<file path="src/rtl/stage_fetch_pkg.sv">
// Shared fetch-stage constants and the instruction-buffer entry layout.
// Optional feature macro used by this slice: FETCH_ALIGN_CHECK_EN.
package stage_fetch_pkg;

    localparam int unsigned XLEN   = 32;
    localparam int unsigned INSN_W = 32;

    localparam logic [XLEN-1:0] RESET_PC_DEFAULT = 32'h0000_0000;
    localparam logic [XLEN-1:0] PC_INC           = 32'd4;

    typedef struct packed {
        logic [XLEN-1:0]   pc;
        logic [INSN_W-1:0] insn;
    } fetch_entry_t;

endpackage

</file>
<file path="src/rtl/stage_fetch_if.sv">
// Instruction-memory request/response bus between the fetch stage and imem.
interface stage_fetch_if;
    import stage_fetch_pkg::*;

    logic              imem_req_valid;
    logic              imem_req_ready;
    logic [XLEN-1:0]   imem_req_addr;
    logic              imem_resp_valid;
    logic [INSN_W-1:0] imem_resp_data;

    modport master (
        output imem_req_valid,
        output imem_req_addr,
        input  imem_req_ready,
        input  imem_resp_valid,
        input  imem_resp_data
    );

    modport slave (
        input  imem_req_valid,
        input  imem_req_addr,
        output imem_req_ready,
        output imem_resp_valid,
        output imem_resp_data
    );

endinterface

</file>
<file path="src/rtl/stage_fetch_fifo.sv">
// fetch_fifo: small synchronous FIFO with flush; flush beats push and pop.
module fetch_fifo #(
    parameter int unsigned DEPTH = 2,
    parameter int unsigned WIDTH = 32,
    localparam int unsigned CNT_W = $clog2(DEPTH + 1)
) (
    input  logic             clk,
    input  logic             reset,
    input  logic             flush_i,
    input  logic             push_i,
    input  logic [WIDTH-1:0] data_i,
    input  logic             pop_i,
    output logic [WIDTH-1:0] data_o,
    output logic [CNT_W-1:0] count_o
);

    localparam int unsigned PTR_W = (DEPTH > 1) ? $clog2(DEPTH) : 1;

    logic [WIDTH-1:0] mem_q [DEPTH];
    logic [PTR_W-1:0] rd_ptr_q, rd_ptr_d;
    logic [PTR_W-1:0] wr_ptr_q, wr_ptr_d;
    logic [CNT_W-1:0] count_q, count_d;
    logic             do_push, do_pop, full;

    function automatic logic [PTR_W-1:0] ptr_inc(input logic [PTR_W-1:0] p);
        return (p == PTR_W'(DEPTH - 1)) ? '0 : p + PTR_W'(1);
    endfunction

    assign full    = (count_q == CNT_W'(DEPTH));
    assign do_push = push_i & ~flush_i;
    assign do_pop  = pop_i & ~flush_i & (count_q != '0);

    always_comb begin
        rd_ptr_d = rd_ptr_q;
        wr_ptr_d = wr_ptr_q;
        count_d  = count_q;
        if (flush_i) begin
            rd_ptr_d = '0;
            wr_ptr_d = '0;
            count_d  = '0;
        end else begin
            if (do_push) wr_ptr_d = ptr_inc(wr_ptr_q);
            if (do_pop)  rd_ptr_d = ptr_inc(rd_ptr_q);
            count_d = count_q + CNT_W'(do_push) - CNT_W'(do_pop);
        end
    end

    always_ff @(posedge clk) begin
        if (reset) begin
            rd_ptr_q <= '0;
            wr_ptr_q <= '0;
            count_q  <= '0;
        end else begin
            rd_ptr_q <= rd_ptr_d;
            wr_ptr_q <= wr_ptr_d;
            count_q  <= count_d;
        end
    end

    always_ff @(posedge clk) begin
        if (do_push) mem_q[wr_ptr_q] <= data_i;
    end

    assign data_o  = mem_q[rd_ptr_q];
    assign count_o = count_q;

    // Owners size their credits so a push never lands on a full, non-popping FIFO.
    a_no_overflow: assert property (@(posedge clk) disable iff (reset)
        !(do_push && full && !do_pop));

endmodule

</file>
<file path="src/rtl/stage_fetch.sv">
// Fetch stage: PC generation, imem request issue with credit control, instruction buffer.
// Optional misaligned-redirect fault when FETCH_ALIGN_CHECK_EN is defined.
module stage_fetch
    import stage_fetch_pkg::*;
#(
    parameter logic [XLEN-1:0] RESET_PC        = RESET_PC_DEFAULT,
    parameter int unsigned     MAX_OUTSTANDING = 2,
    parameter int unsigned     BUF_DEPTH       = 2
) (
    input  logic              clk,
    input  logic              reset,
    stage_fetch_if.master     imem,
    input  logic              mem_redirect,
    input  logic [XLEN-1:0]   mem_redirect_pc,
    input  logic              de_stall,
    output logic              de_valid,
    output logic [INSN_W-1:0] de_insn,
    output logic [XLEN-1:0]   de_pc,
    output logic              fe_fault
);

    localparam int unsigned CW      = $clog2(MAX_OUTSTANDING + BUF_DEPTH + 1) + 1;
    localparam int unsigned TAG_CW  = $clog2(MAX_OUTSTANDING + 1);
    localparam int unsigned IBUF_CW = $clog2(BUF_DEPTH + 1);

    logic [XLEN-1:0]    pc_q, pc_d;
    logic [CW-1:0]      drop_q, drop_d;
    logic               fault_q, fault_d;

    logic [TAG_CW-1:0]  tag_count;
    logic [XLEN-1:0]    tag_pc;
    logic [IBUF_CW-1:0] ibuf_count;
    fetch_entry_t       ibuf_in, ibuf_head;

    logic [CW-1:0]      outst, live;
    logic               issue_ok, accept, resp_live;
    logic               redirect_bad;
    logic [XLEN-1:0]    redirect_tgt;

`ifdef FETCH_ALIGN_CHECK_EN
    assign redirect_bad = mem_redirect & (mem_redirect_pc[1:0] != 2'b00);
    assign redirect_tgt = mem_redirect_pc;
`else
    assign redirect_bad = 1'b0;
    assign redirect_tgt = mem_redirect_pc & ~32'h3;
`endif

    // The tag queue holds exactly one entry per accepted, unanswered request.
    assign outst = CW'(tag_count);
    assign live  = outst - drop_q + CW'(ibuf_count);

    assign issue_ok = ~reset & ~mem_redirect & ~fault_q
                    & (outst < CW'(MAX_OUTSTANDING))
                    & (live < CW'(BUF_DEPTH));
    assign accept   = issue_ok & imem.imem_req_ready;

    assign imem.imem_req_valid = issue_ok;
    assign imem.imem_req_addr  = pc_q;

    assign resp_live = imem.imem_resp_valid & (drop_q == '0) & ~mem_redirect;

    always_comb begin
        pc_d    = pc_q;
        drop_d  = drop_q;
        fault_d = fault_q | redirect_bad;
        if (mem_redirect) begin
            pc_d   = redirect_tgt;
            drop_d = outst - CW'(imem.imem_resp_valid);
        end else begin
            if (accept) pc_d = pc_q + PC_INC;
            if (imem.imem_resp_valid && (drop_q != '0)) drop_d = drop_q - CW'(1);
        end
    end

    always_ff @(posedge clk) begin
        if (reset) begin
            pc_q    <= RESET_PC;
            drop_q  <= '0;
            fault_q <= 1'b0;
        end else begin
            pc_q    <= pc_d;
            drop_q  <= drop_d;
            fault_q <= fault_d;
        end
    end

    // Tags are never flushed: stale responses still retire their own tag.
    fetch_fifo #(
        .DEPTH (MAX_OUTSTANDING),
        .WIDTH (XLEN)
    ) u_tag_fifo (
        .clk     (clk),
        .reset   (reset),
        .flush_i (1'b0),
        .push_i  (accept),
        .data_i  (pc_q),
        .pop_i   (imem.imem_resp_valid),
        .data_o  (tag_pc),
        .count_o (tag_count)
    );

    assign ibuf_in = '{pc: tag_pc, insn: imem.imem_resp_data};

    fetch_fifo #(
        .DEPTH (BUF_DEPTH),
        .WIDTH ($bits(fetch_entry_t))
    ) u_ibuf (
        .clk     (clk),
        .reset   (reset),
        .flush_i (mem_redirect),
        .push_i  (resp_live),
        .data_i  (ibuf_in),
        .pop_i   (~de_stall),
        .data_o  (ibuf_head),
        .count_o (ibuf_count)
    );

    assign de_valid = (ibuf_count != '0);
    assign de_insn  = ibuf_head.insn;
    assign de_pc    = ibuf_head.pc;
    assign fe_fault = fault_q;

endmodule

</file>
<file path="src/flat_wrapper.sv">
// flat-port wrapper written by rule: the top's interface ports become plain ports
module stage_fetch_flat import stage_fetch_pkg::*;
#(
    parameter logic [XLEN-1:0] RESET_PC        = RESET_PC_DEFAULT,
    parameter int unsigned     MAX_OUTSTANDING = 2,
    parameter int unsigned     BUF_DEPTH       = 2
)
  (clk, reset, mem_redirect, mem_redirect_pc, de_stall, de_valid, de_insn, de_pc, fe_fault, imem_imem_req_valid, imem_imem_req_addr, imem_imem_req_ready, imem_imem_resp_valid, imem_imem_resp_data);
  stage_fetch_if imem_i ();
  input  logic clk;
  input  logic reset;
  input  logic mem_redirect;
  input  logic [XLEN-1:0] mem_redirect_pc;
  input  logic de_stall;
  output logic de_valid;
  output logic [INSN_W-1:0] de_insn;
  output logic [XLEN-1:0] de_pc;
  output logic fe_fault;
  output wire logic [$bits(imem_i.imem_req_valid)-1:0] imem_imem_req_valid;
  output wire logic [$bits(imem_i.imem_req_addr)-1:0] imem_imem_req_addr;
  input wire logic [$bits(imem_i.imem_req_ready)-1:0] imem_imem_req_ready;
  input wire logic [$bits(imem_i.imem_resp_valid)-1:0] imem_imem_resp_valid;
  input wire logic [$bits(imem_i.imem_resp_data)-1:0] imem_imem_resp_data;
  assign imem_imem_req_valid = imem_i.imem_req_valid;
  assign imem_imem_req_addr = imem_i.imem_req_addr;
  assign imem_i.imem_req_ready = imem_imem_req_ready;
  assign imem_i.imem_resp_valid = imem_imem_resp_valid;
  assign imem_i.imem_resp_data = imem_imem_resp_data;
  stage_fetch #(.RESET_PC(RESET_PC), .MAX_OUTSTANDING(MAX_OUTSTANDING), .BUF_DEPTH(BUF_DEPTH)) u_core (.clk(clk), .reset(reset), .imem(imem_i), .mem_redirect(mem_redirect), .mem_redirect_pc(mem_redirect_pc), .de_stall(de_stall), .de_valid(de_valid), .de_insn(de_insn), .de_pc(de_pc), .fe_fault(fe_fault));
endmodule
</file>
<file path="config.mk">
export PLATFORM = ihp-sg13g2
export DESIGN_NAME = stage_fetch_flat
export DESIGN_NICKNAME = d
export VERILOG_FILES = /design/src/rtl/stage_fetch_pkg.sv /design/src/rtl/stage_fetch_if.sv /design/src/rtl/stage_fetch_fifo.sv /design/src/rtl/stage_fetch.sv /design/src/flat_wrapper.sv
export SDC_FILE = /design/constraint.sdc
export NUM_CORES = 1
export LEC_CHECK = 0
export BUFFER_PORTS_ARGS = -buffer_cell sg13g2_buf_2
export CORE_UTILIZATION = 52
export DETAILED_ROUTE_END_ITERATION = 16
export PLACE_DENSITY = 0.78
export SLEW_MARGIN = 15
export SYNTH_ARGS = -nofsm -noshare
export SYNTH_HDL_FRONTEND = slang
export SYNTH_SLANG_ARGS = --single-unit
</file>
<file path="constraint.sdc">
create_clock -name clk -period 1.5 [get_ports clk]
set_input_delay 0.3 -clock clk [delete_from_list [all_inputs] [get_ports clk]]
set_output_delay 0.3 -clock clk [all_outputs]
set_load 0.02 [all_outputs]
</file>
* Word level (Yosys, flattened, before mapping)
Memory sizes are Yosys's and may differ from the RTL's. A register that Yosys moved wholly into a read port is not among the register bits.
Cells that the tools add are included.
** Storage, ports and cells
- Bits in registers :: 44
- Word-level logic and storage cells :: 63
- Bits in writable memories :: 192
- Output and inout port bits :: 99
- Bits of input ports :: 70
- Memories :: 2
** Memories
- u_core.u_ibuf.mem_q :: words 2, bits a word 64, rd ports 1, clocked after Yosys merged registers in 1, write ports 1, line stage_fetch_fifo.sv:19 : logic [WIDTH-1:0] mem_q [DEPTH];
- u_core.u_tag_fifo.mem_q :: words 2, bits a word 32, rd ports 1, clocked after Yosys merged registers in 1, write ports 1, line stage_fetch_fifo.sv:19
** Operators by class
- Multiplexer cells :: 16
- $add $sub $neg :: 13
- Bitwise logic cells :: 13
- Reductions and logical operators :: 8
- Order comparisons :: 2
** Operators with widths (number)
- 2-to-1 mux 32 bit :: 2
- adder 32 x 3 -> 32 bit, second input constant :: 1
- 2-to-1 mux 1 bit :: 12
- bitwise AND 1 bit :: 10
- 2-to-1 mux 4 bit :: 2
- nonzero test 2 bit :: 4
- adder 1 bit, second input constant :: 4
- adder 2 x 1 -> 2 bit :: 2
- adder 4 x 2 -> 4 bit :: 1
- zero test 4 bit :: 1
- < comparator 4 x 2 -> 1 bit, second input constant :: 1
- nonzero test 4 bit :: 1
- subtractor 2 x 1 -> 2 bit :: 2
- subtractor 2 x 4 -> 4 bit :: 1
- subtractor 4 x 1 -> 4 bit, second input constant :: 1
- NOT 1 bit :: 3
- subtractor 2 x 1 -> 3 bit :: 1
- < comparator 2 bit, second input constant :: 1
- OR reduction 2 bit :: 1
- logical AND 1 bit :: 1

* Logic depth before layout (Yosys ltp)
Gate-level depths: netlist (run 1).
- Word-level depth :: 7
- Mapped depth :: 11
- Depth with buffers taken out :: 7

* Cells and area by module
From an unflattened synthesis (run 1), not the netlist that was laid out.
** Unflattened totals
- Cells, all modules :: 895
- Area, all modules :: 21013.9 µm²
** By module, submodules not included
- fetch_fifo (u_core.u_ibuf) :: cells each 368, seq. area each 6515.5 µm², area each 10884.6 µm², times used 1
- fetch_fifo (u_core.u_tag_fifo) :: cells each 198, seq. area each 3380.2 µm², area each 5490.4 µm², times used 1
- stage_fetch :: cells each 329, seq. area each 1665.6 µm², area each 4638.9 µm², times used 1

* Least setup slack after synthesis (run 1)
Ideal clock, no wire load.
- Path kind :: input-to-reg
- Start :: input mem_redirect
- End :: memory u_core.u_tag_fifo.mem_q[0][26]
- Path buffers :: 4
- Setup time :: 123 ps
- Arrival :: 1462 ps
- Path slack :: -84 ps
- Stages on the path :: 11
- Required time :: 1377 ps
- Cell sequence :: buf_4 > nor4_1 > o21ai_1 > nor4_2 > o21ai_1 > buf_4 > and2_1 > buf_8 > nor2_2 > buf_8 > mux2_1
** On the way
- Word-level cells in the longest chain between the ends :: 7
** Ends and longest elaborated chain
- start, declared :: line flat_wrapper.sv:12 : input logic mem_redirect;
- NOT 1 bit :: line stage_fetch.sv:52 : assign issue_ok = ~reset & ~mem_redirect & ~fault_q
- bitwise AND 1 bit :: line stage_fetch.sv:52
- bitwise AND 1 bit :: line stage_fetch.sv:53 : & (outst < CW'(MAX_OUTSTANDING))
- bitwise AND 1 bit :: line stage_fetch.sv:54 : & (live < CW'(BUF_DEPTH));
- bitwise AND 1 bit :: line stage_fetch.sv:55 : assign accept = issue_ok & imem.imem_req_ready;
- 2-to-1 mux 1 bit :: line stage_fetch_fifo.sv:61 : if (do_push) mem_q[wr_ptr_q] <= data_i;
- 2-to-1 mux 1 bit (not written as such) :: line stage_fetch_fifo.sv:61
- end, declared :: line stage_fetch_fifo.sv:19
Every way passes these cells.

* Worst setup path in the final report (run 1)
- Start :: register u_core.u_tag_fifo.count_q[1], in the netlist u_core.u_tag_fifo.count_o[1]
- End :: output imem_imem_req_valid
** On the way
- Word-level cells in the longest chain between the ends :: 4
- Elaborated cells on any way between the ends :: 6
- Those cells by class :: 2 x add/sub; 2 x order compare; 2 x bitwise
** Ends and longest elaborated chain
- start, declared :: line stage_fetch_fifo.sv:22 : logic [CNT_W-1:0] count_q, count_d;
- start signal, assigned :: line stage_fetch_fifo.sv:56 : count_q <= count_d;
- subtractor 2 x 4 -> 4 bit :: line stage_fetch.sv:50 : assign live = outst - drop_q + CW'(ibuf_count);
- adder 4 x 2 -> 4 bit :: line stage_fetch.sv:50
- < comparator 4 x 2 -> 1 bit :: line stage_fetch.sv:54
- bitwise AND 1 bit * :: line stage_fetch.sv:54
- end, declared :: line flat_wrapper.sv:19 : output wire logic [$bits(imem_i.imem_req_valid)-1:0] imem_imem_req_valid;
Every way passes the cells marked *; elsewhere a longest branch is shown, timed or not.

==> impl_metrics.env, run 1 <==
export IMPL_synth_xor_area_share=0.00647
export IMPL_worstPathRequired_ns=1.20
export IMPL_die_h_microns=232
export IMPL_die_x_microns=232
export IMPL_rr_worst_depth=13
export IMPL_intPower_mw=14.5
export IMPL_crit_top_cell="buf_1"
export IMPL_combinationalPowerShare=0.144
export IMPL_grt_pass1_wl_microns=60900
export IMPL_synth_warning_count=1
export IMPL_multi_input_area_sq_mm=0.00795
export IMPL_cts_buffers=38
export IMPL_tapCellCount=0
export IMPL_clock_path_buffers=3
export IMPL_routedWlPerCell_microns=25.8
export IMPL_crit_chain="xor2_1 > buf_1 > nand3b_1 > a22oi_1 > buf_1 > or2_1 > a21o_1 > buf_8"
export IMPL_holdCritStartpoint="imem_imem_resp_data[3]"
export IMPL_hold_viol_final=0
export IMPL_layout_area_overhead_vs_synth_pct=33.4
export IMPL_post_place_cells=1482
export IMPL_finalMaxSlewViolations=0
export IMPL_reg2reg_to="u_core.u_tag_fifo.mem_q[1][25]"
export IMPL_post_route_period_util=1.15
export IMPL_root_buffer="buf_8"
export IMPL_whs_endpoint="u_core.u_ibuf.mem_q[0][3]"
export IMPL_fin_crit_ns=1.73
export IMPL_end_kind="output pin"
export IMPL_synth_compound_area_frac=0.0884
export IMPL_core_area_sq_mm=0.0379
export IMPL_netlist_area_sq_mm=0.0202
export IMPL_seq_power_share=0.559
export IMPL_drive_above_1_share=0.208
export IMPL_synth_comb_area_leader="multiplexers"
export IMPL_synth_simple_area_share=0.121
export IMPL_min_path_type="input port to flip-flop"
export IMPL_clock_power_share=0.297
export IMPL_critPathKind="flip-flop to output pin"
export IMPL_fmax_ghz=0.579
export IMPL_rr_startpoint="u_core.u_tag_fifo.count_o[1]"
export IMPL_antenna_cells=0
export IMPL_antenna_left=0
export IMPL_ff_latch_area_sq_mm=0.0112
export IMPL_ir_drop_uv=18000
export IMPL_p_leak_nw=912
export IMPL_ioPinCount=169
export IMPL_grt_usage=0.0950
export IMPL_slowest_stage="dfrbpq_2"
export IMPL_synth_cells=1015
export IMPL_ff2ff_setup_slack_ns=-0.19
export IMPL_worst_slack_ns=-0.226
export IMPL_path_buf_inv=3
export IMPL_die_area_sq_mm=0.0539
export IMPL_dp_hpwl_microns=29900
export IMPL_drt_iter0_drc=387
export IMPL_busiest_layer="Metal2"
export IMPL_outcome="complete, but fails checks"
export IMPL_io_buffers=161
export IMPL_worst_pin_slew_ns=0.338
export IMPL_p_switching_mw=3.45
export IMPL_grt_overflow=0
export IMPL_worst_slew_margin_rel=0.865
export IMPL_power_mw=18.0
export IMPL_viasPerCell=5.50
export IMPL_synthFlopType="dfrbpq_1"
export IMPL_grt_pass1_vias=8854
export IMPL_rsz0062_at_grt="true"
export IMPL_synth_area_per_cell_sq_um=19.9
export IMPL_grt_max_degree=9
export IMPL_pwr_density_cell_mw_per_mm2=667
export IMPL_setup_viol=91
export IMPL_cts_tree="built"
export IMPL_antenna_found_initial=0
export IMPL_gp_congestion=0.517
export IMPL_num_vias=8554
export IMPL_clk_pin_slew_ns=0.03
export IMPL_drc_errors=0
export IMPL_ys_seq_elements=228
export IMPL_fillCellCount=1635
export IMPL_cp_slowest_stage_delay_ns=0.20
export IMPL_drv_fanout=0
export IMPL_cts_sinks=228
export IMPL_violations="setup timing"
export IMPL_seq_area_frac_synth=0.553
export IMPL_maxCapViolations=0
export IMPL_skew_ns=0.0105
export IMPL_synthMuxAreaShare=0.174
export IMPL_cp_start_kind="flip-flop"
export IMPL_post_place_ws_ns=-0.127
export IMPL_drt_pass1_iterations=6
export IMPL_start_util=0.532
export IMPL_clkLatencyLatePin_ns=0.29
export IMPL_min_path_cells=2
export IMPL_finalHoldWorstSlack_ns=0.211
export IMPL_fp_row_count=51
export IMPL_finalNonFillerCells=1554
export IMPL_critPathMaxFanout=4
export IMPL_netlist_cell_type_count=37
export IMPL_nNetsFinal=1622
export IMPL_critPathArrivalTime_ns=1.43
export IMPL_ctsHtreeMaxLevel=3
export IMPL_metal4_usage=0.00323
export IMPL_fin_util=0.710
export IMPL_swShare=0.192
export IMPL_use_metal2=0.242
export IMPL_wirelength_microns=40100
export IMPL_gr_usage_metal3=0.145
export IMPL_crit_family="buffers and inverters"
sequential cells by signal, indices dropped and copies added (netlist names), 2 cells and up, named ones only:
signal,cells
u_core.u_ibuf.count_o,2
u_core.drop_q,4
u_core.imem.imem_req_addr,30
u_core.u_tag_fifo.count_o,2
u_core.u_ibuf.mem_q,124
u_core.u_tag_fifo.mem_q,60
kinds of logic (layout without fill, tap and decap cells):
| group | after synthesis | count (layout) |
|---|---|---|
| simple gates | 273 | 273 |
| flops | 228 | 228 |
| mux | 194 | 194 |
| compound gates | 187 | 187 |
| buf+inv | 122 | 430 |
| xor+xnor | 9 | 9 |
| other cells | 2 | 233 |
layer usage:
layer	wire length [microns]	vias to the layer above
Metal5	0	-
Metal3	17100	196
Metal2	21800	3775
Metal4	1250	0
Metal1	-	4583
cell usage after synthesis (all sizes together) (2+ instances only):
| cell | number | area [sq um] |
|---|---|---|
| a22oi | 33 | 358 |
| nor2 | 59 | 439 |
| a21o | 4 | 50.8 |
| a21oi | 93 | 849 |
| and3 | 7 | 88.9 |
| or2 | 3 | 27.2 |
| or4 | 4 | 58.1 |
| buf | 100 | 1020 |
| nor2b | 43 | 390 |
| nor4 | 11 | 131 |
| xor2 | 3 | 43.5 |
| dfrbpq | 228 | 11200 |
| nand3b | 4 | 50.8 |
| and2 | 12 | 109 |
| xnor2 | 6 | 87.1 |
| o21ai | 55 | 499 |
| nand2b | 12 | 109 |
| nand4 | 13 | 142 |
| nand3 | 22 | 200 |
| inv | 22 | 120 |
| mux2 | 194 | 3520 |
| and4 | 4 | 58.1 |
| nand2 | 57 | 417 |
| nor3 | 21 | 205 |
| a221oi | 2 | 29.0 |
layout make-up:
class	count	share of cell area
Clock buffer	41	0.0618
Clock inverter	1	0.000404
Inverter	22	0.00445
Multi-Input combinational cell	663	0.295
Sequential cell	228	0.415
Tie cell	233	0.0628
Timing Repair Buffer	366	0.160
how the worst max path moves through the flow:
| stage | start | end | slack (ns) | cells past startpoint |
|---|---|---|---|---|
| floorplan | reset | u_core.u_tag_fifo.mem_q[0][26] | -0.05 | 11 |
| global placement | reset | u_core.imem.imem_req_addr[26] | -0.11 | 11 |
| detailed placement | u_core.u_tag_fifo.count_o[1] | u_core.imem.imem_req_addr[12] | -0.13 | 10 |
| global route | u_core.u_tag_fifo.count_o[1] | imem_imem_req_valid | -0.31 | 7 |
| finish | u_core.u_tag_fifo.count_o[1] | imem_imem_req_valid | -0.23 | 8 |
| CTS | u_core.u_tag_fifo.count_o[1] | imem_imem_req_valid | -0.18 | 8 |
timing repair:
item                                    in CTS  in global routing
gates resized for setup                     58                 67
endpoints found under the setup margin     111                225
pin swaps                                   41                 21
hold buffers                                 0                  0
setup buffers                               17                 23
power groups by stage:
stage	sequential (mW)	clock, mW	combinational, mW
detailed placement	10.1	0	2.47
global placement	10.1	0	2.43
CTS	10.1	5.36	2.55
finish	10.1	5.33	2.59
floorplan	10.0	0	1.61
global route	10.1	5.59	2.83
cell usage in the layout (no fill, tap or decap), drive strengths merged:
cell type  count
a21o           4
a21oi         93
a221oi         2
a22oi         33
and2          12
and3           7
and4           4
buf          407
dfrbpq       228
inv           23
mux2         194
nand2         57
nand2b        12
nand3         22
nand3b         4
nand4         13
nor2          59
nor2b         43
nor3          21
nor4          11
o21ai         55
or2            3
or3            1
or4            4
tiehi        228
tielo          5
xnor2          6
xor2           3
metrics by stage:
stage                     TNS (ns)  cell area, sq um
after detailed placement     -7.04             24100
after global routing        -24.35             26900
after CTS                    -9.78             26300
after floorplan              -1.58             21900
after global placement       -6.24             24000
final                       -14.45             26900
No activity file was read; power rests on OpenSTA's default activity.
==> run 2: changes to the inputs <==
Settings changed: ABC_AREA from default to 1, CORE_UTILIZATION 52 to 51.
==> run 2 against run 1 <==
  * The flow still finishes with violations (setup timing)
  * Register-to-register slack worse by 0.39 ns
  * Combinational power up 2%
  * Worst hold slack worse by 0.012 ns
  * Largest cell class unchanged
  * Sequential share of layout area down 0.086 points
  * Final area up 0.26%
==> impl_metrics.env, run 2 <==
export IMPL_outcome="complete, but fails checks"
export IMPL_violations="setup timing"
export IMPL_die_x_microns=229
export IMPL_antenna_cells=0
export IMPL_worst_slack_ns=-0.582
export IMPL_synthFlopType="dfrbpq_1"
export IMPL_drv_fanout=0
export IMPL_whs_endpoint="u_core.u_ibuf.mem_q[0][4]"
export IMPL_crit_chain="nand2_2 > nor3_2 > nand4_1 > nor3_2 > nand4_1 > nor3_2 > nand4_1 > nor3_2 > nand4_1 > buf_4 > nor3_2 > nand3_1 > nand2_1 > nand3_1 > a21oi_2"
export IMPL_worst_pin_slew_ns=0.280
export IMPL_reg2reg_to="u_core.imem.imem_req_addr[31]"
export IMPL_synth_most_common_cell="dfrbpq_1"
export IMPL_p_switching_mw=3.63
export IMPL_combinationalPowerShare=0.147
export IMPL_grt_pass1_wl_microns=61600
export IMPL_num_vias=9193
export IMPL_critPathArrivalTime_ns=2.25
export IMPL_critPathKind="flip-flop to flip-flop"
export IMPL_grt_max_degree=9
export IMPL_post_place_ws_ns=-0.492
export IMPL_wirelength_microns=41900
export IMPL_largest_reg_flops=124
export IMPL_cp_start_kind="flip-flop"
export IMPL_routedWlPerCell_microns=25.0
export IMPL_drt_pass1_iterations=5
export IMPL_cts_tree="built"
export IMPL_worstPathRequired_ns=1.66
export IMPL_dp_hpwl_microns=29100
export IMPL_io_buffers=161
export IMPL_cts_sinks=228
export IMPL_post_route_period_util=1.39
export IMPL_fin_crit_ns=2.08
export IMPL_cp_slowest_stage_delay_ns=0.19
export IMPL_clock_power_share=0.298
export IMPL_drc_errors=0
export IMPL_gp_congestion=0.530
export IMPL_die_h_microns=229
export IMPL_holdCritStartpoint="imem_imem_resp_data[4]"
export IMPL_end_kind="flip-flop"
export IMPL_antenna_left=0
export IMPL_clk_pin_slew_ns=0.03
export IMPL_layout_area_overhead_vs_synth_pct=40.5
export IMPL_top_register="u_core.u_ibuf.mem_q"
export IMPL_seq_power_share=0.555
export IMPL_rr_worst_depth=15
export IMPL_viasPerCell=5.49
export IMPL_skew_ns=0.00997
export IMPL_root_buffer="buf_8"
export IMPL_netlist_area_sq_mm=0.0192
export IMPL_tapCellCount=0
export IMPL_netlist_cell_type_count=28
export IMPL_antenna_found_initial=0
export IMPL_start_util=0.526
export IMPL_synth_area_leader_cell="dfrbpq_1"
export IMPL_worst_slew_margin_rel=0.888
export IMPL_hold_viol_final=0
export IMPL_synth_warning_count=1
export IMPL_grt_overflow=0
export IMPL_drive_above_1_share=0.251
export IMPL_rr_startpoint="u_core.imem.imem_req_addr[3]"
export IMPL_rsz0062_at_grt="true"
export IMPL_synth_area_per_cell_sq_um=17.3
export IMPL_synth_top_cell_area_share=0.581
export IMPL_critPathMaxFanout=4
export IMPL_fmax_ghz=0.480
export IMPL_die_area_sq_mm=0.0525
export IMPL_ir_drop_uv=16800
export IMPL_setup_viol=91
export IMPL_synth_cells=1112
export IMPL_intPower_mw=14.3
export IMPL_final_common_cell="tiehi"
export IMPL_final_cell_mix="tiehi, dfrbpq_1, buf_2, o21ai_1, nand2_1"
export IMPL_swShare=0.202
export IMPL_seq_area_frac_synth=0.581
export IMPL_ioPinCount=169
export IMPL_maxCapViolations=0
export IMPL_ctsHtreeMaxLevel=3
export IMPL_nNetsFinal=1743
export IMPL_power_mw=18.0
export IMPL_ys_seq_elements=228
export IMPL_clkLatencyLatePin_ns=0.29
export IMPL_multi_input_area_sq_mm=0.00721
export IMPL_ys_top_cells_by_count="dfrbpq_1, nand2_1, o21ai_1"
export IMPL_min_path_cells=3
export IMPL_clock_path_buffers=3
export IMPL_grt_usage=0.0984
export IMPL_p_leak_nw=843
export IMPL_grt_pass1_vias=9407
export IMPL_min_path_type="input port to flip-flop"
export IMPL_core_area_sq_mm=0.0366
export IMPL_ys_top_cells_by_area="dfrbpq_1, mux2_1, o21ai_1"
export IMPL_crit_top_cell="nor3_2"
export IMPL_finalMaxSlewViolations=0
export IMPL_ff_latch_area_sq_mm=0.0112
export IMPL_pwr_density_cell_mw_per_mm2=665
export IMPL_slowest_stage="dfrbpq_2"
export IMPL_fp_row_count=50
export IMPL_ff2ff_setup_slack_ns=-0.58
export IMPL_drt_iter0_drc=568
export IMPL_fillCellCount=1453
export IMPL_cts_buffers=38
[run 2: timing repair]
action                                  CTS  global route
hold buffers                              0             0
pin swaps                                16            22
setup buffers                            22            20
endpoints found under the hold margin     0             0
endpoints found under the setup margin  145           223
gates resized for setup                 106            83
[run 2: cell type report]
type,count,share of cell area
multi-input combinational,691,0.267
clock buffer,41,0.0616
sequential,228,0.414
clock inverter,1,0.000403
tie,233,0.0626
inverter,119,0.0253
timing repair buffer,362,0.169
[run 2: cells by family after synthesis]
| logic type | synth area share |
|---|---|
| simple gates | 0.121 |
| other cells | 0.000755 |
| compound gates | 0.138 |
| buf+inv | 0.0621 |
| xor+xnor | 0.00982 |
| flops | 0.581 |
| mux | 0.0868 |
[run 2: critical path: cells and delay by family (launching register included)]
family                 cells  cell delay [ns]
AO/OA/AOI/OAI              1             0.07
buffers and inverters      1             0.12
flip-flops                 1             0.19
AND/OR/NAND/NOR           13             1.57
[run 2: how the worst max path moves through the flow]
| stage | from | endpoint | slack (ns) | depth (start not counted) |
|---|---|---|---|---|
| floorplan | u_core.imem.imem_req_addr[3] | u_core.imem.imem_req_addr[31] | -0.66 | 15 |
| global placement | u_core.imem.imem_req_addr[3] | u_core.imem.imem_req_addr[31] | -0.40 | 15 |
| detailed placement | u_core.imem.imem_req_addr[3] | u_core.imem.imem_req_addr[31] | -0.49 | 15 |
| CTS | u_core.imem.imem_req_addr[3] | u_core.imem.imem_req_addr[31] | -0.49 | 15 |
| global route | u_core.imem.imem_req_addr[3] | u_core.imem.imem_req_addr[30] | -0.76 | 16 |
| finish | u_core.imem.imem_req_addr[3] | u_core.imem.imem_req_addr[31] | -0.58 | 15 |
[run 2: power groups by stage]
stage	clock network, mW	registers [mW]	logic (mW)
2_1_floorplan	0	9.93	1.49
3_3_place_gp	0	9.96	2.38
3_5_place_dp	0	9.99	2.45
4_1_cts	5.37	9.94	2.56
5_1_grt	5.59	10.0	2.91
6_report	5.35	9.97	2.63
[run 2: per-stage QoR]
step	instance area, sq um	utilization	setup TNS [ns]	hold WS (ns)	std cells
after floorplan	21200	-	-6.36	0.263	1343
after global placement	23700	0.647	-7.62	0.275	1604
after detailed placement	23700	0.647	-9.77	0.280	1604
after CTS	26400	0.723	-8.10	0.176	1667
after global routing	27000	0.739	-25.52	0.169	1675
final	27000	0.739	-13.28	0.199	1675
[run 2: metal layers]
| layer | track usage | wire [microns] |
|---|---|---|
| Metal5 | 0 | 12 |
| Metal4 | 0.00108 | 1570 |
| Metal3 | 0.152 | 17200 |
| Metal2 | 0.251 | 23200 |
==> run 3: changes to the inputs <==
Settings changed: CORE_UTILIZATION 51 to 55, PLACE_DENSITY 0.78 to 0.8.
Clock period 1.5 ns to 2.3 ns, I/O delays scaled along.
==> run 3 against run 2 <==
  * The flow now finishes without violations
  * Sequential power is 35% lower
  * Clock power is 35% lower
  * Combinational power is 42% lower
  * Count of clock-buffer cells in the layout stayed put
  * Final area is 9.5% lower
  * Sequential share of layout area is 4.3 points higher
  * Maximum frequency is 3.4% lower
  * First-iteration DRC count is 32% lower
  * Highest routed layer is now Metal4
==> impl_metrics.env, run 3 (same netlist as run 2, synthesis figures left out) <==
export IMPL_setup_viol=0
export IMPL_ctsHtreeMaxLevel=3
export IMPL_crit_top_cell="nor3_2"
export IMPL_grt_pass1_vias=8848
export IMPL_clock_path_buffers=3
export IMPL_gp_congestion=0.538
export IMPL_critPathKind="flip-flop to flip-flop"
export IMPL_cp_slowest_stage_delay_ns=0.23
export IMPL_cts_tree="built"
export IMPL_path_buf_inv=2
export IMPL_tns_ns=0
export IMPL_drc_errors=0
export IMPL_critPathArrivalTime_ns=2.32
export IMPL_antenna_found_initial=0
export IMPL_num_vias=8487
export IMPL_worst_slack_ns=0.145
export IMPL_cts_sinks=228
export IMPL_layout_area_overhead_vs_synth_pct=27.2
export IMPL_cts_resized=0
export IMPL_start_util=0.557
export IMPL_drv_fanout=0
export IMPL_core_area_sq_mm=0.0345
export IMPL_routedWlPerCell_microns=22.6
export IMPL_dp_hpwl_microns=28300
export IMPL_nNetsFinal=1664
export IMPL_worst_slew_margin_rel=0.898
export IMPL_crit_chain="inv_2 > nor3_2 > nand4_1 > nor3_2 > nand4_1 > nor3_2 > nand4_1 > nor3_2 > nand4_1 > buf_4 > nor3_2 > nand3_1 > nand2_1 > nand3_1 > a21oi_2"
export IMPL_final_cell_mix="dfrbpq_1, tiehi, buf_2, nand2_1, o21ai_1"
export IMPL_skew_ns=0.00664
export IMPL_drt_iter0_drc=387
export IMPL_die_area_sq_mm=0.0493
export IMPL_finalMaxSlewViolations=0
export IMPL_post_route_period_util=0.937
export IMPL_slowest_stage="dfrbpq_1"
export IMPL_ff2ff_setup_slack_ns=0.15
export IMPL_die_x_microns=222
export IMPL_clkLatencyLatePin_ns=0.29
export IMPL_drt_pass1_iterations=4
export IMPL_post_place_ws_ns=0.0936
export IMPL_placed_area_sq_mm=0.0227
export IMPL_route_layer_metal2_wl_microns=19300
export IMPL_wirelength_microns=36000
export IMPL_grt_pass1_wl_microns=56600
export IMPL_end_kind="flip-flop"
export IMPL_maxCapViolations=0
export IMPL_drive_above_1_share=0.142
export IMPL_crit_family="simple AND/OR/NAND/NOR gates"
export IMPL_metal4_length_microns=722
export IMPL_grt_usage=0.0963
export IMPL_critPathMaxFanout=5
export IMPL_fin_util=0.709
export IMPL_p_leak_nw=780
export IMPL_tapCellCount=0
export IMPL_ir_drop_uv=6640
export IMPL_worst_pin_slew_ns=0.256
export IMPL_fin_area_sq_mm=0.0245
export IMPL_fin_crit_ns=2.15
export IMPL_root_buffer="buf_8"
export IMPL_largest_reg_flops=124
export IMPL_pwr_density_cell_mw_per_mm2=469
export IMPL_min_path_type="flip-flop to flip-flop"
export IMPL_fillCellCount=1576
export IMPL_antenna_left=0
export IMPL_power_mw=11.5
export IMPL_grt_max_degree=9
export IMPL_metal3WireLength_microns=16000
export IMPL_holdBufCountCts=0
export IMPL_cts_buffers=38
export IMPL_io_buffers=161
export IMPL_viasPerCell=5.32
export IMPL_grt_overflow=0
export IMPL_worstPathRequired_ns=2.46
export IMPL_top_register="u_core.u_ibuf.mem_q"
export IMPL_cp_start_kind="flip-flop"
export IMPL_die_h_microns=222
export IMPL_ioPinCount=169
export IMPL_outcome="finished, final reports clean"
export IMPL_antenna_cells=0
export IMPL_fp_row_count=49
export IMPL_hold_viol_final=0
export IMPL_fmax_ghz=0.464
export IMPL_clk_pin_slew_ns=0.02
==> run 3: per-stage QoR <==
| step | cells | hold slack, ns |
|---|---|---|
| 2_1_floorplan | 1343 | 0.263 |
| 3_3_place_gp | 1551 | 0.273 |
| 3_5_place_dp | 1551 | 0.280 |
| 4_1_cts | 1593 | 0.286 |
| 5_1_grt | 1596 | 0.298 |
| 6_report | 1596 | 0.285 |
==> run 3: power breakdown <==
part           internal [mW]  total [mW]  switching (mW)
Sequential              6.28        6.48           0.209
Clock                   2.31        3.46            1.15
Combinational          0.640        1.53           0.885
==> run 3: worst reg2reg max path: stages (launching register included) <==
cell,delay (ns)
dfrbpq_1,0.23
inv_2,0.07
nor3_2,0.12
nand4_1,0.19
nor3_2,0.12
nand4_1,0.15
nor3_2,0.11
nand4_1,0.18
nor3_2,0.12
nand4_1,0.13
buf_4,0.11
nor3_2,0.13
nand3_1,0.12
nand2_1,0.06
nand3_1,0.11
a21oi_2,0.07
==> run 3: worst paths after layout <==
check / from / end / cells after the start
hold / removal: u_core.u_tag_fifo.rd_ptr_q / flip-flop / 1
setup / recovery: u_core.imem.imem_req_addr[4] / u_core.imem.imem_req_addr[31] / 15
setup reg to reg: u_core.imem.imem_req_addr[4] / u_core.imem.imem_req_addr[31] / 15
hold reg to reg: u_core.u_tag_fifo.rd_ptr_q / flip-flop / 1
==> run 3: per-layer routing <==
| metal | vias to the layer above | share of wire | GRT usage |
|---|---|---|---|
| Metal5 | - | 0 | 0 |
| Metal2 | 3752 | 0.54 | 0.240 |
| Metal4 | 0 | 0.020 | 0.000268 |
| Metal1 | 4604 | - | - |
| Metal3 | 131 | 0.44 | 0.153 |
==> run 3: final cells by class <==
cell class / instances / area, sq um / area share
clock buffer: 41 / 1660 / 0.0680
clock inverter: 1 / 10.9 / 0.000445
inverter: 119 / 657 / 0.0269
multi-input combinational: 691 / 6840 / 0.280
sequential: 228 / 11200 / 0.457
tie: 233 / 1690 / 0.0692
timing repair buffer: 283 / 2420 / 0.0988
==> run 3: what timing repair did <==
action	CTS	global route
setup buffers	0	3
setup endpoints to repair	0	6
endpoints found under the hold margin	0	0
